===== src/rtl/conv_stream_pkg.sv =====
//------------------------------------------------------------------------------
// conv_stream_pkg : shared sizes, state encoding and data types for the
//                   convolution engine stream driver.
// Revision: 1.0
//------------------------------------------------------------------------------
`default_nettype none

package conv_stream_pkg;

  localparam int FILT_LEN  = 10;
  localparam int IMG_LEN   = 64;
  localparam int RES_LEN   = 16;
  localparam int BUF_DEPTH = FILT_LEN + IMG_LEN;
  localparam int TIMEOUT   = 32;

  typedef enum logic [2:0] {
    S_IDLE      = 3'd0,
    S_SEND_FILT = 3'd1,
    S_SEND_IMG  = 3'd2,
    S_WAIT      = 3'd3,
    S_COLLECT   = 3'd4
  } state_e;

  typedef logic signed [3:0]  nibble_t;
  typedef logic signed [15:0] result_t;

endpackage

`default_nettype wire


===== src/rtl/conv_result_buf.sv =====
//------------------------------------------------------------------------------
// conv_result_buf : 16 x 16-bit result register file, one capture write port
//                   and a combinational read port.
// Revision: 1.0
//------------------------------------------------------------------------------
`default_nettype none

module conv_result_buf
  import conv_stream_pkg::*;
(
  input  logic        clk,
  input  logic        rst,
  input  logic        we_i,
  input  logic [3:0]  waddr_i,
  input  result_t     wdata_i,
  input  logic [3:0]  raddr_i,
  output result_t     rdata_o
);

  result_t mem_q [RES_LEN];

  always_ff @(posedge clk or posedge rst) begin
    if (rst) begin
      for (int i = 0; i < RES_LEN; i++) mem_q[i] <= '0;
    end else if (we_i) begin
      mem_q[waddr_i] <= wdata_i;
    end
  end

  assign rdata_o = mem_q[raddr_i];

endmodule

`default_nettype wire


===== src/rtl/conv_stream_driver.sv =====
//------------------------------------------------------------------------------
// conv_stream_driver : streams preloaded filter taps and image pixels to the
//                      convolution engine and collects its 16 results.
// Revision: 1.0
//------------------------------------------------------------------------------
`default_nettype none

module conv_stream_driver
  import conv_stream_pkg::*;
(
  input  logic        clk,
  input  logic        rst,
  input  logic        wr_en,
  input  logic [6:0]  wr_addr,
  input  logic [3:0]  wr_data,
  input  logic        start,
  output logic        busy,
  output logic        done,
  output logic        err,
  output logic        filter_valid,
  output logic        image_valid,
  output logic [3:0]  in_data,
  input  logic        out_valid,
  input  logic [15:0] out_data,
  input  logic [3:0]  rd_addr,
  output logic [15:0] rd_data
);

  localparam logic [6:0] c_LAST_IDX = 7'(BUF_DEPTH - 1);
  localparam logic [6:0] c_FILT_END = 7'(FILT_LEN);
  localparam logic [5:0] c_TMR_LAST = 6'(TIMEOUT - 1);
  localparam logic [3:0] c_RES_LAST = 4'(RES_LEN - 1);

  nibble_t    buf_q [BUF_DEPTH];
  state_e     state_q, state_d;
  logic [6:0] idx_q, idx_d;
  logic [5:0] tmr_q, tmr_d;
  logic [3:0] ridx_q, ridx_d;
  logic       fv_q, fv_d, iv_q, iv_d;
  logic       done_q, done_d, err_q, err_d;
  nibble_t    data_q, data_d;
  logic       cap_en;
  logic [3:0] cap_addr;
  logic       buf_we;
  nibble_t    first_tap;
  result_t    rd_word;

  assign buf_we = (state_q == S_IDLE) && wr_en && (wr_addr < 7'(BUF_DEPTH));

  // A write to tap 0 in the start cycle must reach the first beat on the wire.
  assign first_tap = (buf_we && (wr_addr == 7'd0)) ? nibble_t'(wr_data) : buf_q[0];

  always_ff @(posedge clk or posedge rst) begin
    if (rst) begin
      for (int i = 0; i < BUF_DEPTH; i++) buf_q[i] <= '0;
    end else if (buf_we) begin
      buf_q[wr_addr] <= nibble_t'(wr_data);
    end
  end

  always_comb begin
    state_d  = state_q;
    idx_d    = idx_q;
    tmr_d    = tmr_q;
    ridx_d   = ridx_q;
    fv_d     = 1'b0;
    iv_d     = 1'b0;
    data_d   = '0;
    done_d   = 1'b0;
    err_d    = err_q;
    cap_en   = 1'b0;
    cap_addr = ridx_q;
    case (state_q)
      S_IDLE: begin
        if (start) begin
          state_d = S_SEND_FILT;
          idx_d   = '0;
          err_d   = 1'b0;
          fv_d    = 1'b1;
          data_d  = first_tap;
        end
      end
      S_SEND_FILT, S_SEND_IMG: begin
        if (idx_q == c_LAST_IDX) begin
          state_d = S_WAIT;
          tmr_d   = 6'd1;
        end else begin
          idx_d   = idx_q + 7'd1;
          data_d  = buf_q[idx_d];
          fv_d    = (idx_d < c_FILT_END);
          iv_d    = ~fv_d;
          state_d = fv_d ? S_SEND_FILT : S_SEND_IMG;
        end
      end
      S_WAIT: begin
        if (out_valid) begin
          cap_en   = 1'b1;
          cap_addr = 4'd0;
          ridx_d   = 4'd1;
          state_d  = S_COLLECT;
        end else if (tmr_q == c_TMR_LAST) begin
          err_d   = 1'b1;
          done_d  = 1'b1;
          state_d = S_IDLE;
        end else begin
          tmr_d = tmr_q + 6'd1;
        end
      end
      S_COLLECT: begin
        if (out_valid) begin
          cap_en = 1'b1;
          ridx_d = ridx_q + 4'd1;
          if (ridx_q == c_RES_LAST) begin
            done_d  = 1'b1;
            state_d = S_IDLE;
          end
        end else begin
          // Engine stopped early: keep partial results, flag the frame.
          err_d   = 1'b1;
          done_d  = 1'b1;
          state_d = S_IDLE;
        end
      end
      default: state_d = S_IDLE;
    endcase
  end

  always_ff @(posedge clk or posedge rst) begin
    if (rst) begin
      state_q <= S_IDLE;
      idx_q   <= '0;
      tmr_q   <= '0;
      ridx_q  <= '0;
      fv_q    <= 1'b0;
      iv_q    <= 1'b0;
      data_q  <= '0;
      done_q  <= 1'b0;
      err_q   <= 1'b0;
    end else begin
      state_q <= state_d;
      idx_q   <= idx_d;
      tmr_q   <= tmr_d;
      ridx_q  <= ridx_d;
      fv_q    <= fv_d;
      iv_q    <= iv_d;
      data_q  <= data_d;
      done_q  <= done_d;
      err_q   <= err_d;
    end
  end

  conv_result_buf u_result_buf (
    .clk     (clk),
    .rst     (rst),
    .we_i    (cap_en),
    .waddr_i (cap_addr),
    .wdata_i (result_t'(out_data)),
    .raddr_i (rd_addr),
    .rdata_o (rd_word)
  );

  assign busy         = (state_q != S_IDLE);
  assign done         = done_q;
  assign err          = err_q;
  assign filter_valid = fv_q;
  assign image_valid  = iv_q;
  assign in_data      = data_q;
  assign rd_data      = rd_word;

endmodule

`default_nettype wire


===== config.mk =====
export PLATFORM = asap7
export DESIGN_NAME = conv_stream_driver
export DESIGN_NICKNAME = d
export VERILOG_FILES = /design/src/rtl/conv_stream_pkg.sv /design/src/rtl/conv_result_buf.sv /design/src/rtl/conv_stream_driver.sv
export SDC_FILE = /design/constraint.sdc
export NUM_CORES = 1
export LEC_CHECK = 0
export BUFFER_PORTS_ARGS = -buffer_cell BUFx2_ASAP7_75t_R
export CAP_MARGIN = 20
export CORE_MARGIN = 1.2
export CORE_UTILIZATION = 50
export CORNER = TC
export DETAILED_ROUTE_END_ITERATION = 8
export GPL_ROUTABILITY_DRIVEN = 0
export PLACE_DENSITY = 0.7
export SYNTH_ARGS = -nofsm -noshare
export SYNTH_HDL_FRONTEND = slang
export SYNTH_SLANG_ARGS = --single-unit

===== constraint.sdc =====
# times in ps, capacitances in fF
create_clock -name clk -period 4050 [get_ports clk]
set_input_delay 202.5 -clock clk [delete_from_list [all_inputs] [get_ports clk]]
set_output_delay 202.5 -clock clk [all_outputs]
set_load 5 [all_outputs]

===== asap7_excerpts/config.mk =====
# Excerpt of asap7/config.mk
# A value set with ?= is a default, which the design's own settings replace.
export DONT_USE_CELLS          = *x1p*_ASAP7* *xp*_ASAP7*
export DONT_USE_CELLS          += SDF* ICG*
export PLACE_DENSITY ?= 0.60
export MIN_ROUTING_LAYER       ?= M2
export MIN_CLK_ROUTING_LAYER   ?= M4
export MAX_ROUTING_LAYER       ?= M7

===== asap7_excerpts/tech.lef =====
# Excerpt of asap7/lef/asap7_tech_1x_201209.lef
LAYER M2
  TYPE ROUTING ;
  DIRECTION HORIZONTAL ;
  WIDTH 0.018 ;
  PITCH 0.045 0.036 ;
END M2
LAYER M3
  TYPE ROUTING ;
  DIRECTION VERTICAL ;
  PITCH 0.036 ;
  WIDTH 0.018 ;
END M3
LAYER M4
  TYPE ROUTING ;
  DIRECTION HORIZONTAL ;
  PITCH 0.048 ;
  WIDTH 0.024 ;
END M4
LAYER M5
  TYPE ROUTING ;
  DIRECTION VERTICAL ;
  PITCH 0.048 ;
  WIDTH 0.024 ;
END M5
LAYER M6
  TYPE ROUTING ;
  DIRECTION HORIZONTAL ;
  PITCH 0.064 ;
  WIDTH 0.032 ;
END M6
LAYER M7
  TYPE ROUTING ;
  DIRECTION VERTICAL ;
  PITCH 0.064 ;
  WIDTH 0.032 ;
  TYPE ROUTING ;
  DIRECTION VERTICAL ;
END M7
# Excerpt of asap7/lef/asap7sc7p5t_28_R_1x_220121a.lef
SITE asap7sc7p5t
  CLASS CORE ;
  SIZE 0.054 BY 0.270 ;
END asap7sc7p5t

===== asap7_excerpts/setRC.tcl =====
# Excerpt of asap7/setRC.tcl
# Resistance in kohm and capacitance in fF, per um of wire. Final timing uses extracted values instead.
set_layer_rc -layer M2 -resistance 4.62311E-02 -capacitance 1.84542E-01
set_layer_rc -layer M3 -resistance 3.63251E-02 -capacitance 1.53955E-01
set_layer_rc -layer M4 -resistance 2.03083E-02 -capacitance 1.89434E-01
set_layer_rc -layer M5 -resistance 1.93005E-02 -capacitance 1.71593E-01
set_layer_rc -layer M6 -resistance 1.18619E-02 -capacitance 1.76146E-01
set_layer_rc -layer M7 -resistance 1.25311E-02 -capacitance 1.47030E-01
set_wire_rc -signal -resistance 3.23151E-02 -capacitance 1.73323E-01
set_wire_rc -clock -resistance 5.13971E-02 -capacitance 1.44549E-01

===== asap7_excerpts/cells.lib =====
/* Excerpt of the cell library that the flow read, with its values unchanged. It holds, for a
   selection of cell families, the type with the most total area after synthesis (run 1). It also
   covers part of the worst setup path after synthesis (run 1). Delay tables are given for some arcs
   of that path, cut to the rows and columns near its slews and loads. Where several tables fit an
   arc's edges, the slowest sets its delay; tables that set no delay on this path are left out.
   Units and nominal conditions, the same in each file, are given once. Everything else is left out.
   */
/* asap7/lib/NLDM/asap7sc7p5t_AO_RVT_TT_nldm_211120.lib.gz */
library (asap7sc7p5t_AO_RVT_TT_nldm_211120) {
  delay_model : table_lookup;
  capacitive_load_unit (1,ff);
  leakage_power_unit : "1pW";
  time_unit : "1ps";
  voltage_unit : "1V";
  nom_temperature : 25;
  nom_voltage : 0.7;
  operating_conditions (PVT_0P7V_25C) {
    process : 1;
    temperature : 25;
    voltage : 0.7;
  }
  lu_table_template (delay_template_7x7_x1) {
    variable_1 : input_net_transition;
    variable_2 : total_output_net_capacitance;
  }
  cell (AO21x1_ASAP7_75t_R) {
    area : 0.08748;
    leakage_power () {
      value : 121.333;
    }
    pin (Y) {
      direction : output;
      function : "(A1 * A2) + (B)";
      max_capacitance : 46.08;
      timing () {
        related_pin : "B";
        timing_sense : positive_unate;
        timing_type : combinational;
        when : "(!A1 * A2)";
        cell_fall (delay_template_7x7_x1) {
          index_1 ("5, 10");
          index_2 ("2.88, 5.76");
          values ( \
            "29.1279, 38.7999", \
            "30.3734, 40.0511" \
          );
        }
      }
    }
    pin (A1) {
      direction : input;
      capacitance : 0.556025;
    }
    pin (A2) {
      direction : input;
      capacitance : 0.57002;
    }
    pin (B) {
      direction : input;
      capacitance : 0.570737;
    }
  }
}
/* asap7/lib/NLDM/asap7sc7p5t_INVBUF_RVT_TT_nldm_220122.lib.gz */
library (asap7sc7p5t_INVBUF_RVT_TT_nldm_211120) {
  lu_table_template (delay_template_7x7_x1) {
    variable_1 : input_net_transition;
    variable_2 : total_output_net_capacitance;
  }
  cell (BUFx2_ASAP7_75t_R) {
    area : 0.0729;
    pin (Y) {
      direction : output;
      function : "A";
      max_capacitance : 92.16;
      timing () {
        related_pin : "A";
        timing_sense : positive_unate;
        timing_type : combinational;
        cell_fall (delay_template_7x7_x1) {
          index_1 ("5, 10, 20, 40");
          index_2 ("2.88, 5.76, 11.52, 23.04");
          values ( \
            "21.5177, 26.7805, 36.4587, 55.2937", \
            "23.2247, 28.4881, 38.1668, 57.0363", \
            "26.8191, 32.0155, 41.7962, 60.6564", \
            "33.4216, 38.7057, 48.4234, 67.1997" \
          );
        }
      }
    }
    pin (A) {
      direction : input;
      capacitance : 0.534279;
    }
  }
}
/* asap7/lib/NLDM/asap7sc7p5t_OA_RVT_TT_nldm_211120.lib.gz */
library (asap7sc7p5t_OA_RVT_TT_nldm_211120) {
  lu_table_template (delay_template_7x7_x1) {
    variable_1 : input_net_transition;
    variable_2 : total_output_net_capacitance;
  }
  cell (OA211x2_ASAP7_75t_R) {
    area : 0.11664;
    pin (Y) {
      direction : output;
      function : "(A1 * B * C) + (A2 * B * C)";
      max_capacitance : 92.16;
      timing () {
        related_pin : "A2";
        timing_sense : positive_unate;
        timing_type : combinational;
        cell_fall (delay_template_7x7_x1) {
          index_1 ("20, 40");
          index_2 ("1.44, 2.88, 5.76");
          values ( \
            "35.7935, 39.7477, 46.1009", \
            "42.454, 46.3592, 52.7151" \
          );
        }
      }
    }
    pin (A1) {
      direction : input;
      capacitance : 0.488092;
    }
    pin (A2) {
      direction : input;
      capacitance : 0.516908;
    }
    pin (B) {
      direction : input;
      capacitance : 0.393812;
    }
    pin (C) {
      direction : input;
      capacitance : 0.404454;
    }
  }
  cell (OA21x2_ASAP7_75t_R) {
    area : 0.10206;
    leakage_power () {
      value : 177.822;
    }
    pin (Y) {
      direction : output;
      function : "(A1 * B) + (A2 * B)";
      max_capacitance : 92.16;
    }
    pin (A1) {
      direction : input;
      capacitance : 0.554684;
    }
    pin (A2) {
      direction : input;
      capacitance : 0.584891;
    }
    pin (B) {
      direction : input;
      capacitance : 0.572654;
    }
  }
}
/* asap7/lib/NLDM/asap7sc7p5t_SEQ_RVT_TT_nldm_220123.lib */
library (asap7sc7p5t_SEQ_RVT_TT_nldm_220123) {
  cell (DFFASRHQNx1_ASAP7_75t_R) {
    area : 0.37908;
    leakage_power () {
      value : 288.555;
    }
    pin (QN) {
      direction : output;
      function : "IQN";
      max_capacitance : 46.08;
    }
    pin (CLK) {
      direction : input;
      capacitance : 0.462899;
    }
    pin (D) {
      direction : input;
      capacitance : 0.561679;
    }
    pin (RESETN) {
      direction : input;
      capacitance : 0.73979;
    }
    pin (SETN) {
      direction : input;
      capacitance : 1.07945;
    }
    ff (IQN,IQNN) {
      clear : "!SETN";
      clocked_on : "CLK";
      next_state : "!D";
      preset : "!RESETN";
    }
  }
}
/* asap7/lib/NLDM/asap7sc7p5t_SIMPLE_RVT_TT_nldm_211120.lib.gz */
library (asap7sc7p5t_SIMPLE_RVT_TT_nldm_211120) {
  lu_table_template (delay_template_7x7_x1) {
    variable_1 : input_net_transition;
    variable_2 : total_output_net_capacitance;
  }
  cell (AND3x1_ASAP7_75t_R) {
    area : 0.08748;
    pin (Y) {
      direction : output;
      function : "(A * B * C)";
      max_capacitance : 46.08;
      timing () {
        related_pin : "B";
        timing_sense : positive_unate;
        timing_type : combinational;
        cell_fall (delay_template_7x7_x1) {
          index_1 ("10, 20");
          index_2 ("0.72, 1.44");
          values ( \
            "16.3601, 19.0343", \
            "19.7583, 22.4385" \
          );
        }
      }
    }
    pin (A) {
      direction : input;
      capacitance : 0.589755;
    }
    pin (B) {
      direction : input;
      capacitance : 0.553015;
    }
    pin (C) {
      direction : input;
      capacitance : 0.55229;
    }
  }
  cell (NAND2x1_ASAP7_75t_R) {
    area : 0.08748;
    leakage_power () {
      value : 91.2355;
    }
    pin (Y) {
      direction : output;
      function : "(!A) + (!B)";
      max_capacitance : 46.08;
    }
    pin (A) {
      direction : input;
      capacitance : 0.990183;
    }
    pin (B) {
      direction : input;
      capacitance : 0.990331;
    }
  }
  cell (OR3x1_ASAP7_75t_R) {
    area : 0.08748;
    pin (Y) {
      direction : output;
      function : "(A) + (B) + (C)";
      max_capacitance : 46.08;
      timing () {
        related_pin : "B";
        timing_sense : positive_unate;
        timing_type : combinational;
        cell_fall (delay_template_7x7_x1) {
          index_1 ("10, 20");
          index_2 ("0.72, 1.44");
          values ( \
            "28.5706, 32.1562", \
            "30.9661, 34.5532" \
          );
        }
      }
    }
    pin (A) {
      direction : input;
      capacitance : 0.591509;
    }
    pin (B) {
      direction : input;
      capacitance : 0.553062;
    }
    pin (C) {
      direction : input;
      capacitance : 0.553348;
    }
  }
}

The excerpt's cells in the synthesized netlist (run 1)
Instances and area: DFFASRHQNx1 (count 580, total area 219.866 um^2); NAND2x1 (count 732, total area 64.035 um^2); OA21x2 (count 581, total area 59.297 um^2); OA211x2 (count 253, total area 29.510 um^2); AO21x1 (count 230, total area 20.120 um^2); BUFx2 (count 240, total area 17.496 um^2); OR3x1 (count 107, total area 9.360 um^2); AND3x1 (count 46, total area 4.024 um^2); types not in the excerpt (29) (count 485, total area 33.942 um^2); all cells (count 3254, total area 457.652 um^2).

Slew, load and delay along the worst setup path after synthesis (run 1)
OpenSTA, ideal clock, no wires.

Path type: input -> output. Input arrival: 202.5 ps.

Arc by arc: BUFx2 (pins A to Y, edges fall to fall, input slew 0.0 ps, load 5.43 fF, arc delay 24.5 ps, output arrival 227.0 ps); BUFx2 (pins A to Y, edges fall to fall, input slew 22.6 ps, load 9.45 fF, arc delay 39.1 ps, output arrival 266.1 ps); BUFx2 (pins A to Y, edges fall to fall, input slew 35.8 ps, load 5.17 fF, arc delay 36.2 ps, output arrival 302.3 ps); OA211x2 (pins A2 to Y, edges fall to fall, input slew 22.3 ps, load 0.55 fF, arc delay 34.1 ps, output arrival 336.4 ps); OR3x1 (pins B to Y, edges fall to fall, input slew 12.5 ps, load 0.54 fF, arc delay 28.3 ps, output arrival 364.7 ps); AND3x1 (pins B to Y, edges fall to fall, input slew 10.9 ps, load 0.57 fF, arc delay 16.1 ps, output arrival 380.8 ps); AO21x1 (pins B to Y, edges fall to fall, input slew 7.8 ps, load 5.00 fF, arc delay 36.9 ps, output arrival 417.8 ps).

Arrival: 417.8 ps. Required time: 3847.5 ps. Path slack: 3429.7 ps.

==> results of run 1 <==
[layout make-up]
| cell class | count | area share (%) |
|---|---|---|
| Sequential cell | 580 | 44.4 |
| Tap cell | 278 | 1.64 |
| Clock inverter | 12 | 0.250 |
| Clock buffer | 49 | 2.65 |
| Inverter | 297 | 2.64 |
| Timing Repair Buffer | 96 | 1.86 |
| Tie cell | 580 | 5.12 |
| Multi-Input combinational cell | 2113 | 41.4 |
[layer usage]
| layer | vias to the layer above | part of all wire [%] | GRT usage [%] |
|---|---|---|---|
| M1 | 11200 | - | - |
| M2 | 18000 | 37 | 26.4 |
| M3 | 1850 | 52 | 23.1 |
| M4 | 134 | 9.5 | 1.66 |
| M5 | 0 | 1.6 | 1.45 |
| M6 | 0 | 0 | 0 |
| M7 | - | 0 | 0 |
[power groups by stage]
stage / logic, mW / registers [mW] / clock network, mW
2_1_floorplan: 0.174 / 0.196 / 0
3_3_place_gp: 0.192 / 0.194 / 0
3_5_place_dp: 0.193 / 0.194 / 0
4_1_cts: 0.194 / 0.190 / 0.132
5_1_grt: 0.205 / 0.191 / 0.137
6_report: 0.197 / 0.190 / 0.131
[synthesized netlist by cell type (all sizes together)]
library cell  count  share of area (%)
NAND2           732                 14
OA21            581                 13
DFFASRHQN       580                 48
INV             297                2.8
BUF             263                4.3
OA211           253                6.4
AO21            230                4.4
OR3             108                2.1
AND3             46               0.88
OR2              31               0.59
OAI21            29               0.74
AND2             22               0.43
OR4              14               0.31
AO33              8               0.25
AO22              7               0.20
NOR2              7               0.13
AO222             6               0.23
AO32              6               0.15
AO221             5               0.16
OAI22             5               0.16
XNOR2             5               0.18
AND4              4              0.089
AOI22             3              0.096
OR5               3              0.076
AOI21             2              0.051
NAND3             2              0.070
XOR2              2              0.070
NOR3              1              0.035
OA222             1              0.038
TIEHI             1             0.0096
[worst paths after layout]
check	from	endpoint	slack (ps)	cells past startpoint
setup / recovery	rd_addr[0]	rd_data[14]	3251	8
hold / removal	tmr_q[5]	tmr_q[5]	65	2
setup reg to reg	idx_q[1]	in_data[2]	3504	9
hold reg to reg	tmr_q[5]	tmr_q[5]	65	2
max in group asynchronous	rst	u_result_buf.mem_q[242]	3638	4
min in group asynchronous	rst	buf_q[176]	132	2
[flip-flops by register name, summed over array words and instances (netlist names)]
name and count:
buf_q 296, err 1, tmr_q 6, state_q 3
in_data 4, image_valid 1, u_result_buf.mem_q 256, filter_valid 1
done 1, ridx_q 4, idx_q 7
[critical path, cell delays in order]
cell     delay (ps)
BUFx5            58
BUFx3           110
NAND2x1          16
OA211x2          42
OR3x1            30
AND3x1           19
AO21x1           31
BUFx2            33
[kinds of logic after synthesis]
family	count (synthesis)	synth area share, %
simple gates	970	18.7
other cells	1	0.00956
xor+xnor	7	0.248
flops	580	48.0
buf+inv	560	7.14
compound gates	1136	25.9
[metrics by stage]
stage	std cells	hold slack [ps]	power, mW	cell area [µm²]
after floorplan	3833	63.3	0.370	483
after global placement	3940	65.9	0.386	479
after detailed placement	3940	65.7	0.386	479
after CTS	4001	65.5	0.516	493
after global routing	4005	67.2	0.533	495
final	4005	65.3	0.518	495
==> out/qor.csv, run 1 <==
metric,value,unit
outcome,"complete, no violations",
boundaryPins,61,
grt_usage,10.8,%
slew_headroom,8.63,%
power-per-cell-area,1050,mW/mm²
numClockSinks,580,
cts_max_level,2,
route.m4.wl,937,µm
p_seq_share,36.7,%
grt.overflow.total,0,
cts_tree,built,
clock_latency,97,ps
fp.dieW,32.7,µm
p_leak,373,nW
post-route-drc-count,0,
root_buffer,BUFx8,
drt_iter0_drc,1045,
grt_max_degree,164,
fin_crit,799,ps
switching_share,34.1,%
grt_pass1_wl,15100,µm
start_kind,input port,
drive_gt1_share,28.7,%
layout_common_cells,"NAND2x1 (732), OA21x2 (581), DFFASRHQNx1 (580), TIEHIx1 (580), INVx1 (293)",
num-nets-final,3738,
final_core_util,54.7,%
p_clk_share,25.3,%
totalWireLength,9880,µm
syn_area_per_cell,0.141,µm²
core-area,905,µm²
syn2layout_area_growth,8.17,%
final-seq-area,220,µm²
rows,111,
vias,31200,
skew,12.5,ps
finalSetupTns,0,ps
tightest_slew,292,ps
wl_per_cell,2.47,µm
dieArea,0.00107,mm²
die_y,32.7,µm
dr.pass1.iters,4,
numCtsBuffers,34,
maxCapViolCount,0,
cts_resized,0,
max_freq,1250,MHz
fillCellCount,4761,
cp.arrival,597,ps
post-place-ws,3260,ps
drv_slew,0,
detail-route-antenna-nets,0,
hp-class,reg -> reg,
switchingPower,176,µW
final_common_cell,NAND2x1,
ys_seq_area_share,48.0,%
wl_m3,5130,µm
share_comb_of_total_power,38.0,%
cts_hold_buffers,0,
initial_utilization,50.6,%
post-cts-setup-buffers,0,
cts_max_path_buffers,3,
finalHoldViolCount,0,
period_share,19.7,%
fin_ws,3251,ps
crit_required,3848,ps
syn_area,458,µm²
p_int,341,µW
end_kind,primary output,
vdd_drop_max,0.000520,V
yosysUniqueCellTypes,37,
diodes,0,
multi_input_area,205,µm²
ys_seq_elements,580,
path_max_fanout,92,
dp_hpwl,5970,µm
crit_type,in -> out,
clkTransAtPathRegs,17,ps
viasPerCell,7.78,
io_buffers,60,
setup_viol,0,
rsz0062_at_grt,false,
drt-m2-wl,3660,µm
grt_pass1_vias,26800,
syn-instance-count,3254,
yosys_warnings,1,
(Power assumes the default switching activity.)
==> run 2: changes to the inputs <==
==> constraint.sdc (replaced) <==
# times in ps, capacitances in fF
create_clock -name clk -period 810 [get_ports clk]
set_input_delay 40.5 -clock clk [delete_from_list [all_inputs] [get_ports clk]]
set_output_delay 40.5 -clock clk [all_outputs]
set_load 5 [all_outputs]
==> run 2 against run 1 <==
Effect of this change:
- the flow now finishes with violations (slew limit)
- largest cell class unchanged
- cell count grew 0.35%
- die area stayed put
- hold slack lost 59 ps
- core utilization down 0.069 points
==> out/qor.csv, run 2 (synthesis results as in run 1) <==
metric,value,unit
largest_reg_flops,296,
die_y,32.7,µm
outcome,"finished, violations left",
vdd_drop_max,0.00287,V
max_freq,1800,MHz
largest_register,buf_q,
start_kind,input port,
path_max_fanout,136,
rows,111,
io_buffers,60,
skew,11.0,ps
rsz0062_at_grt,false,
cpMaxStageDelayCell,OA211x2,
reg_top3,"buf_q x296, u_result_buf.mem_q x256, idx_q x7",
post-route-drc-count,0,
cts_max_level,2,
final-seq-area,220,µm²
r2r_start,idx_q[1],
numClockSinks,580,
grt_max_degree,143,
cts_max_path_buffers,3,
final_common_cell,NAND2x1,
finalSetupTns,0,ps
hp-class,in -> reg,
drv_slew,96,
fp.dieW,32.7,µm
share_comb_of_total_power,37.8,%
p_leak,371,nW
fin_crit,557,ps
grt_usage,10.8,%
crit_required,770,ps
power-per-cell-area,5170,mW/mm²
dieArea,0.00107,mm²
end_kind,primary output,
layout_common_cells,"NAND2x1 (732), OA21x2 (581), DFFASRHQNx1 (580), TIEHIx1 (580), INVx1 (293)",
cp.arrival,517,ps
vias,31100,
final_core_util,54.7,%
fillCellCount,4766,
p_int,1.68,mW
grt.overflow.total,0,
finalHoldViolCount,0,
maxCapViolCount,0,
dr.pass1.iters,4,
max_stage_delay,107,ps
core-area,905,µm²
m3_usage,23.6,%
post-cts-setup-buffers,0,
violations,slew limit,
busiest_layer,M2,
dp_hpwl,6050,µm
period_share,68.8,%
wl_per_cell,2.43,µm
switching_share,34.1,%
diodes,0,
grt_pass1_vias,27000,
totalWireLength,9760,µm
syn2layout_area_growth,8.03,%
cp-startpoint,rd_addr[0],
viasPerCell,7.75,
crit_type,in -> out,
min-delay-start,out_data[7],
switchingPower,871,µW
drive_gt1_share,29.0,%
m4_usage,1.28,%
setup_viol,0,
slew_headroom,-48.1,%
root_buffer,BUFx8,
numCtsBuffers,34,
initial_utilization,50.6,%
drt_iter0_drc,953,
clock_latency,95,ps
detail-route-antenna-nets,0,
grt_pass1_wl,15100,µm
tightest_slew,474,ps
p_clk_share,24.9,%
cts_tree,built,
grt_util_m2,26.4,%
worstPathCellList,BUFx5 > BUFx10 > OA211x2 > OR3x1 > AND3x1 > AO21x1 > BUFx2,
boundaryPins,61,
multi_input_area,205,µm²
num-nets-final,3754,
clkTransAtPathRegs,16,ps
p_seq_share,37.3,%
## run 2: cell count changes in the layout (fill, tap and decap cells not counted), sizes merged
cell,delta
CKINVDC,-1
BUF,+15
## run 2: path summary, 6_finish.rpt
check / end / slack (ps) / depth (start not counted)
max in group asynchronous: buf_q[15] / 559 / 6
worst max-delay path: rd_data[5] / 253 / 7
min in group asynchronous: buf_q[211] / 15 / 5
worst max register to register: in_data[3] / 315 / 8
worst min register to register: tmr_q[5] / 65 / 2
worst min-delay path: u_result_buf.mem_q[231] / 6 / 2
## run 2: layer usage
layer,vias to the layer above,part of all wire [%],routed length (µm)
M1,11200,-,-
M5,2,1.6,154
M7,-,0,0
M6,0,0,0
M2,17900,37,3620
M4,132,9.0,876
M3,1808,52,5110
## run 2: layout make-up
class / count / area share, %
multi-input combinational: 2113 / 41.5
clock buffer: 48 / 2.55
tie: 580 / 5.13
tap: 278 / 1.64
clock inverter: 11 / 0.195
inverter: 297 / 2.67
sequential: 580 / 44.5
timing repair buffer: 112 / 1.87
## run 2: worst max-delay path: cells and delay by family
family / cells / cell delay, ps
simple gates: 2 / 51
buf+inv: 3 / 124
compound gates: 2 / 130
## run 2: repair_timing
| item | CTS | global route |
|---|---|---|
| endpoints found under the hold margin | 370 | 3 |
| gates resized for setup | 0 | 0 |
| hold buffers | 20 | 1 |
| setup endpoints to repair | 0 | 0 |
## run 2: through the flow
step | instance area [µm²] | worst slack, ps | hold WS (ps) | cells | total power [mW]
global route | 494 | 303 | 1.10 | 4019 | 2.63
floorplan | 483 | 237 | 51.2 | 3833 | 1.83
CTS | 494 | 341 | 1.42 | 4018 | 2.55
global placement | 479 | 347 | 66.3 | 3939 | 1.92
finish | 494 | 253 | 6.20 | 4019 | 2.55
detailed placement | 479 | 348 | 65.6 | 3939 | 1.93
## run 2: power groups by stage
| stage | sequential (mW) | clock (mW) | combinational, mW |
|---|---|---|---|
| 3_5_place_dp | 0.968 | 0 | 0.957 |
| 2_1_floorplan | 0.960 | 0 | 0.869 |
| 3_3_place_gp | 0.968 | 0 | 0.955 |
| 5_1_grt | 0.958 | 0.663 | 1.01 |
| 6_report | 0.952 | 0.636 | 0.967 |
| 4_1_cts | 0.952 | 0.640 | 0.962 |
==> run 3: changes to the inputs <==
--- a/config.mk
+++ b/config.mk
@@ -5,6 +5,7 @@
 export SDC_FILE = /design/constraint.sdc
 export NUM_CORES = 1
 export LEC_CHECK = 0
+export ABC_AREA = 1
 export BUFFER_PORTS_ARGS = -buffer_cell BUFx2_ASAP7_75t_R
 export CAP_MARGIN = 20
 export CORE_MARGIN = 1.2
==> constraint.sdc (replaced) <==
# times in ps, capacitances in fF
create_clock -name clk -period 525 [get_ports clk]
set_input_delay 26.25 -clock clk [delete_from_list [all_inputs] [get_ports clk]]
set_output_delay 26.25 -clock clk [all_outputs]
set_load 5 [all_outputs]
==> run 3 against run 2 <==
Effect of this change:
- the flow finishes with violations (hold timing)
- synthesized cell count down 6.2%
- via count down 1.3%
- combinational power down 81%
- area after synthesis down 0.33%
==> out/qor.csv, run 3 <==
metric,value,unit
outcome,"finished, violations left",
violations,hold timing,
fin_ws,74.6,ps
slew_headroom,1.16,%
finalSetupTns,0,ps
crit_required,600,ps
hp-class,in -> async,
drt-m2-wl,3840,µm
p_leak,410,nW
rsz0062_at_grt,false,
die_y,32.6,µm
drive_gt1_share,17.9,%
numCtsBuffers,34,
fin_hold_ws,-1.26,ps
ys_async_sr_fraction,100,%
wl_m3,5080,µm
m4_usage,1.88,%
tightest_slew,316,ps
grt.overflow.total,0,
syn_area_per_cell,0.149,µm²
initial_utilization,50.5,%
synth_top_area_share,48.2,%
end_kind,register,
numClockSinks,580,
synth_common_cells,"DFFASRHQNx1 (580), NOR2x1 (425), AO21x1 (407)",
post-route-drc-count,0,
layout_common_cells,"DFFASRHQNx1 (580), TIEHIx1 (580), NOR2x1 (425), AO21x1 (407), NAND2x1 (372)",
core-area,903,µm²
grt_pass1_vias,26200,
cp.arrival,525,ps
grt_usage,11.3,%
drt_iter0_drc,683,
synth_ff_type,DFFASRHQNx1,
cts_resized,0,
clkTransAtPathRegs,17,ps
syn2layout_area_growth,10.2,%
fillCellCount,4625,
cts_max_path_buffers,3,
setup_viol,0,
route.m4.wl,1110,µm
post-place-ws,89.4,ps
clock_latency,98,ps
dp_hpwl,6390,µm
max_freq,2220,MHz
period_share,85.8,%
vdd_drop_max,0.00279,V
reg_top3,"buf_q x296, u_result_buf.mem_q x256, idx_q x7",
grt_max_degree,158,
drv_slew,0,
fp.dieW,32.6,µm
skew,9.88,ps
rows,111,
yosysUniqueCellTypes,35,
yosys.cell_count.top_type,DFFASRHQNx1,
diodes,0,
totalWireLength,10200,µm
syn_area,456,µm²
largest_reg_flops,296,
io_buffers,60,
crit_type,reg -> reg,
power-per-cell-area,4490,mW/mm²
syn-instance-count,3052,
finalHoldViolCount,1,
path_max_fanout,18,
multi_input_area,215,µm²
m3_usage,22.8,%
largest_register,buf_q,
post-cts-setup-buffers,0,
start_kind,register,
final-seq-area,220,µm²
dieArea,0.00106,mm²
cts_max_level,2,
wl_per_cell,2.59,µm
root_buffer,BUFx8,
detail-route-antenna-nets,0,
num-nets-final,3659,
grt_util_m2,29.3,%
vias,30700,
fin_crit,450,ps
boundaryPins,61,
maxCapViolCount,0,
cts_hold_buffers,45,
cts_tree,built,
ys_seq_elements,580,
dr.pass1.iters,4,
yosys_warnings,1,
ys_seq_area_share,48.2,%
synth_area_leader_cell,DFFASRHQNx1,
busiest_layer,M2,
grt_pass1_wl,15500,µm
viasPerCell,7.83,
synth_area_leaders,"DFFASRHQNx1 (48%), NOR2x1 (8.2%), AO21x1 (7.8%), OA21x2 (7.3%), NAND2x1 (7.1%)",
## run 3: routing by layer
layer,vias up,part of all wire (%)
M1,10800,-
M2,17800,38
M3,2032,50
M4,118,11
M5,0,1.4
M6,0,0
M7,-,0
## run 3: area by class of cell
| type | count | share of cell area, % |
|---|---|---|
| well taps | 278 | 1.61 |
| flip-flops and latches | 580 | 43.7 |
| tie cells | 580 | 5.05 |
| inverters | 128 | 1.18 |
| repair buffers | 162 | 2.85 |
| clock buffers | 50 | 2.54 |
| multi-input cells | 2137 | 42.7 |
| clock inverters | 11 | 0.279 |
## run 3: cells by family (layout without fill, tap and decap cells)
family,count (synthesis),in the layout,synth area share [%]
AO/OA/AOI/OAI,1079,1079,24.4
XOR/XNOR,4,4,0.141
buffers and inverters,334,351,4.70
flip-flops,580,580,48.2
other,1,580,0.00959
AND/OR/NAND/NOR,1054,1054,22.6
## run 3: final timing paths
| kind | from | to | slack (ps) | cells after the start |
|---|---|---|---|---|
| worst max-delay path | state_q[0] | u_result_buf.mem_q[173] | 75 | 10 |
| worst max register to register | state_q[0] | u_result_buf.mem_q[173] | 75 | 10 |
| worst min-delay path | rst | image_valid | -1 | 5 |
| worst min register to register | tmr_q[2] | tmr_q[2] | 63 | 1 |
| max in group asynchronous | rst | buf_q[172] | 369 | 6 |
| min in group clk | wr_data[2] | buf_q[254] | 6 | 3 |
## run 3: critical path, stage by stage (launching register included)
cell         delay, ps
DFFASRHQNx1         67
INVx1               19
AND3x1              48
AND2x2              37
NOR2x1              22
OR3x1               36
INVx1               24
NAND2x1             68
BUFx6f              55
NAND2x1             17
OA21x2              23
## run 3: stage by stage
stage                     cell area (µm²)  total power [mW]  utilization (%)  std cells  hold slack (ps)
after floorplan                       482              1.25                -       3631             33.4
after global placement                484              1.27             53.6       3818             44.2
after detailed placement              484              1.27             53.6       3818             44.3
after CTS                             502              2.26             55.6       3924             1.14
after global routing                  503              2.31             55.7       3926             1.57
final                                 503              2.26             55.7       3926            -1.26
## run 3: power by group
part / internal, mW / switching, mW / leakage, nW
combinational: 0.0426 / 0.138 / 272
clock: 0.520 / 0.481 / 21.2
sequential: 1.07 / 0.000165 / 116
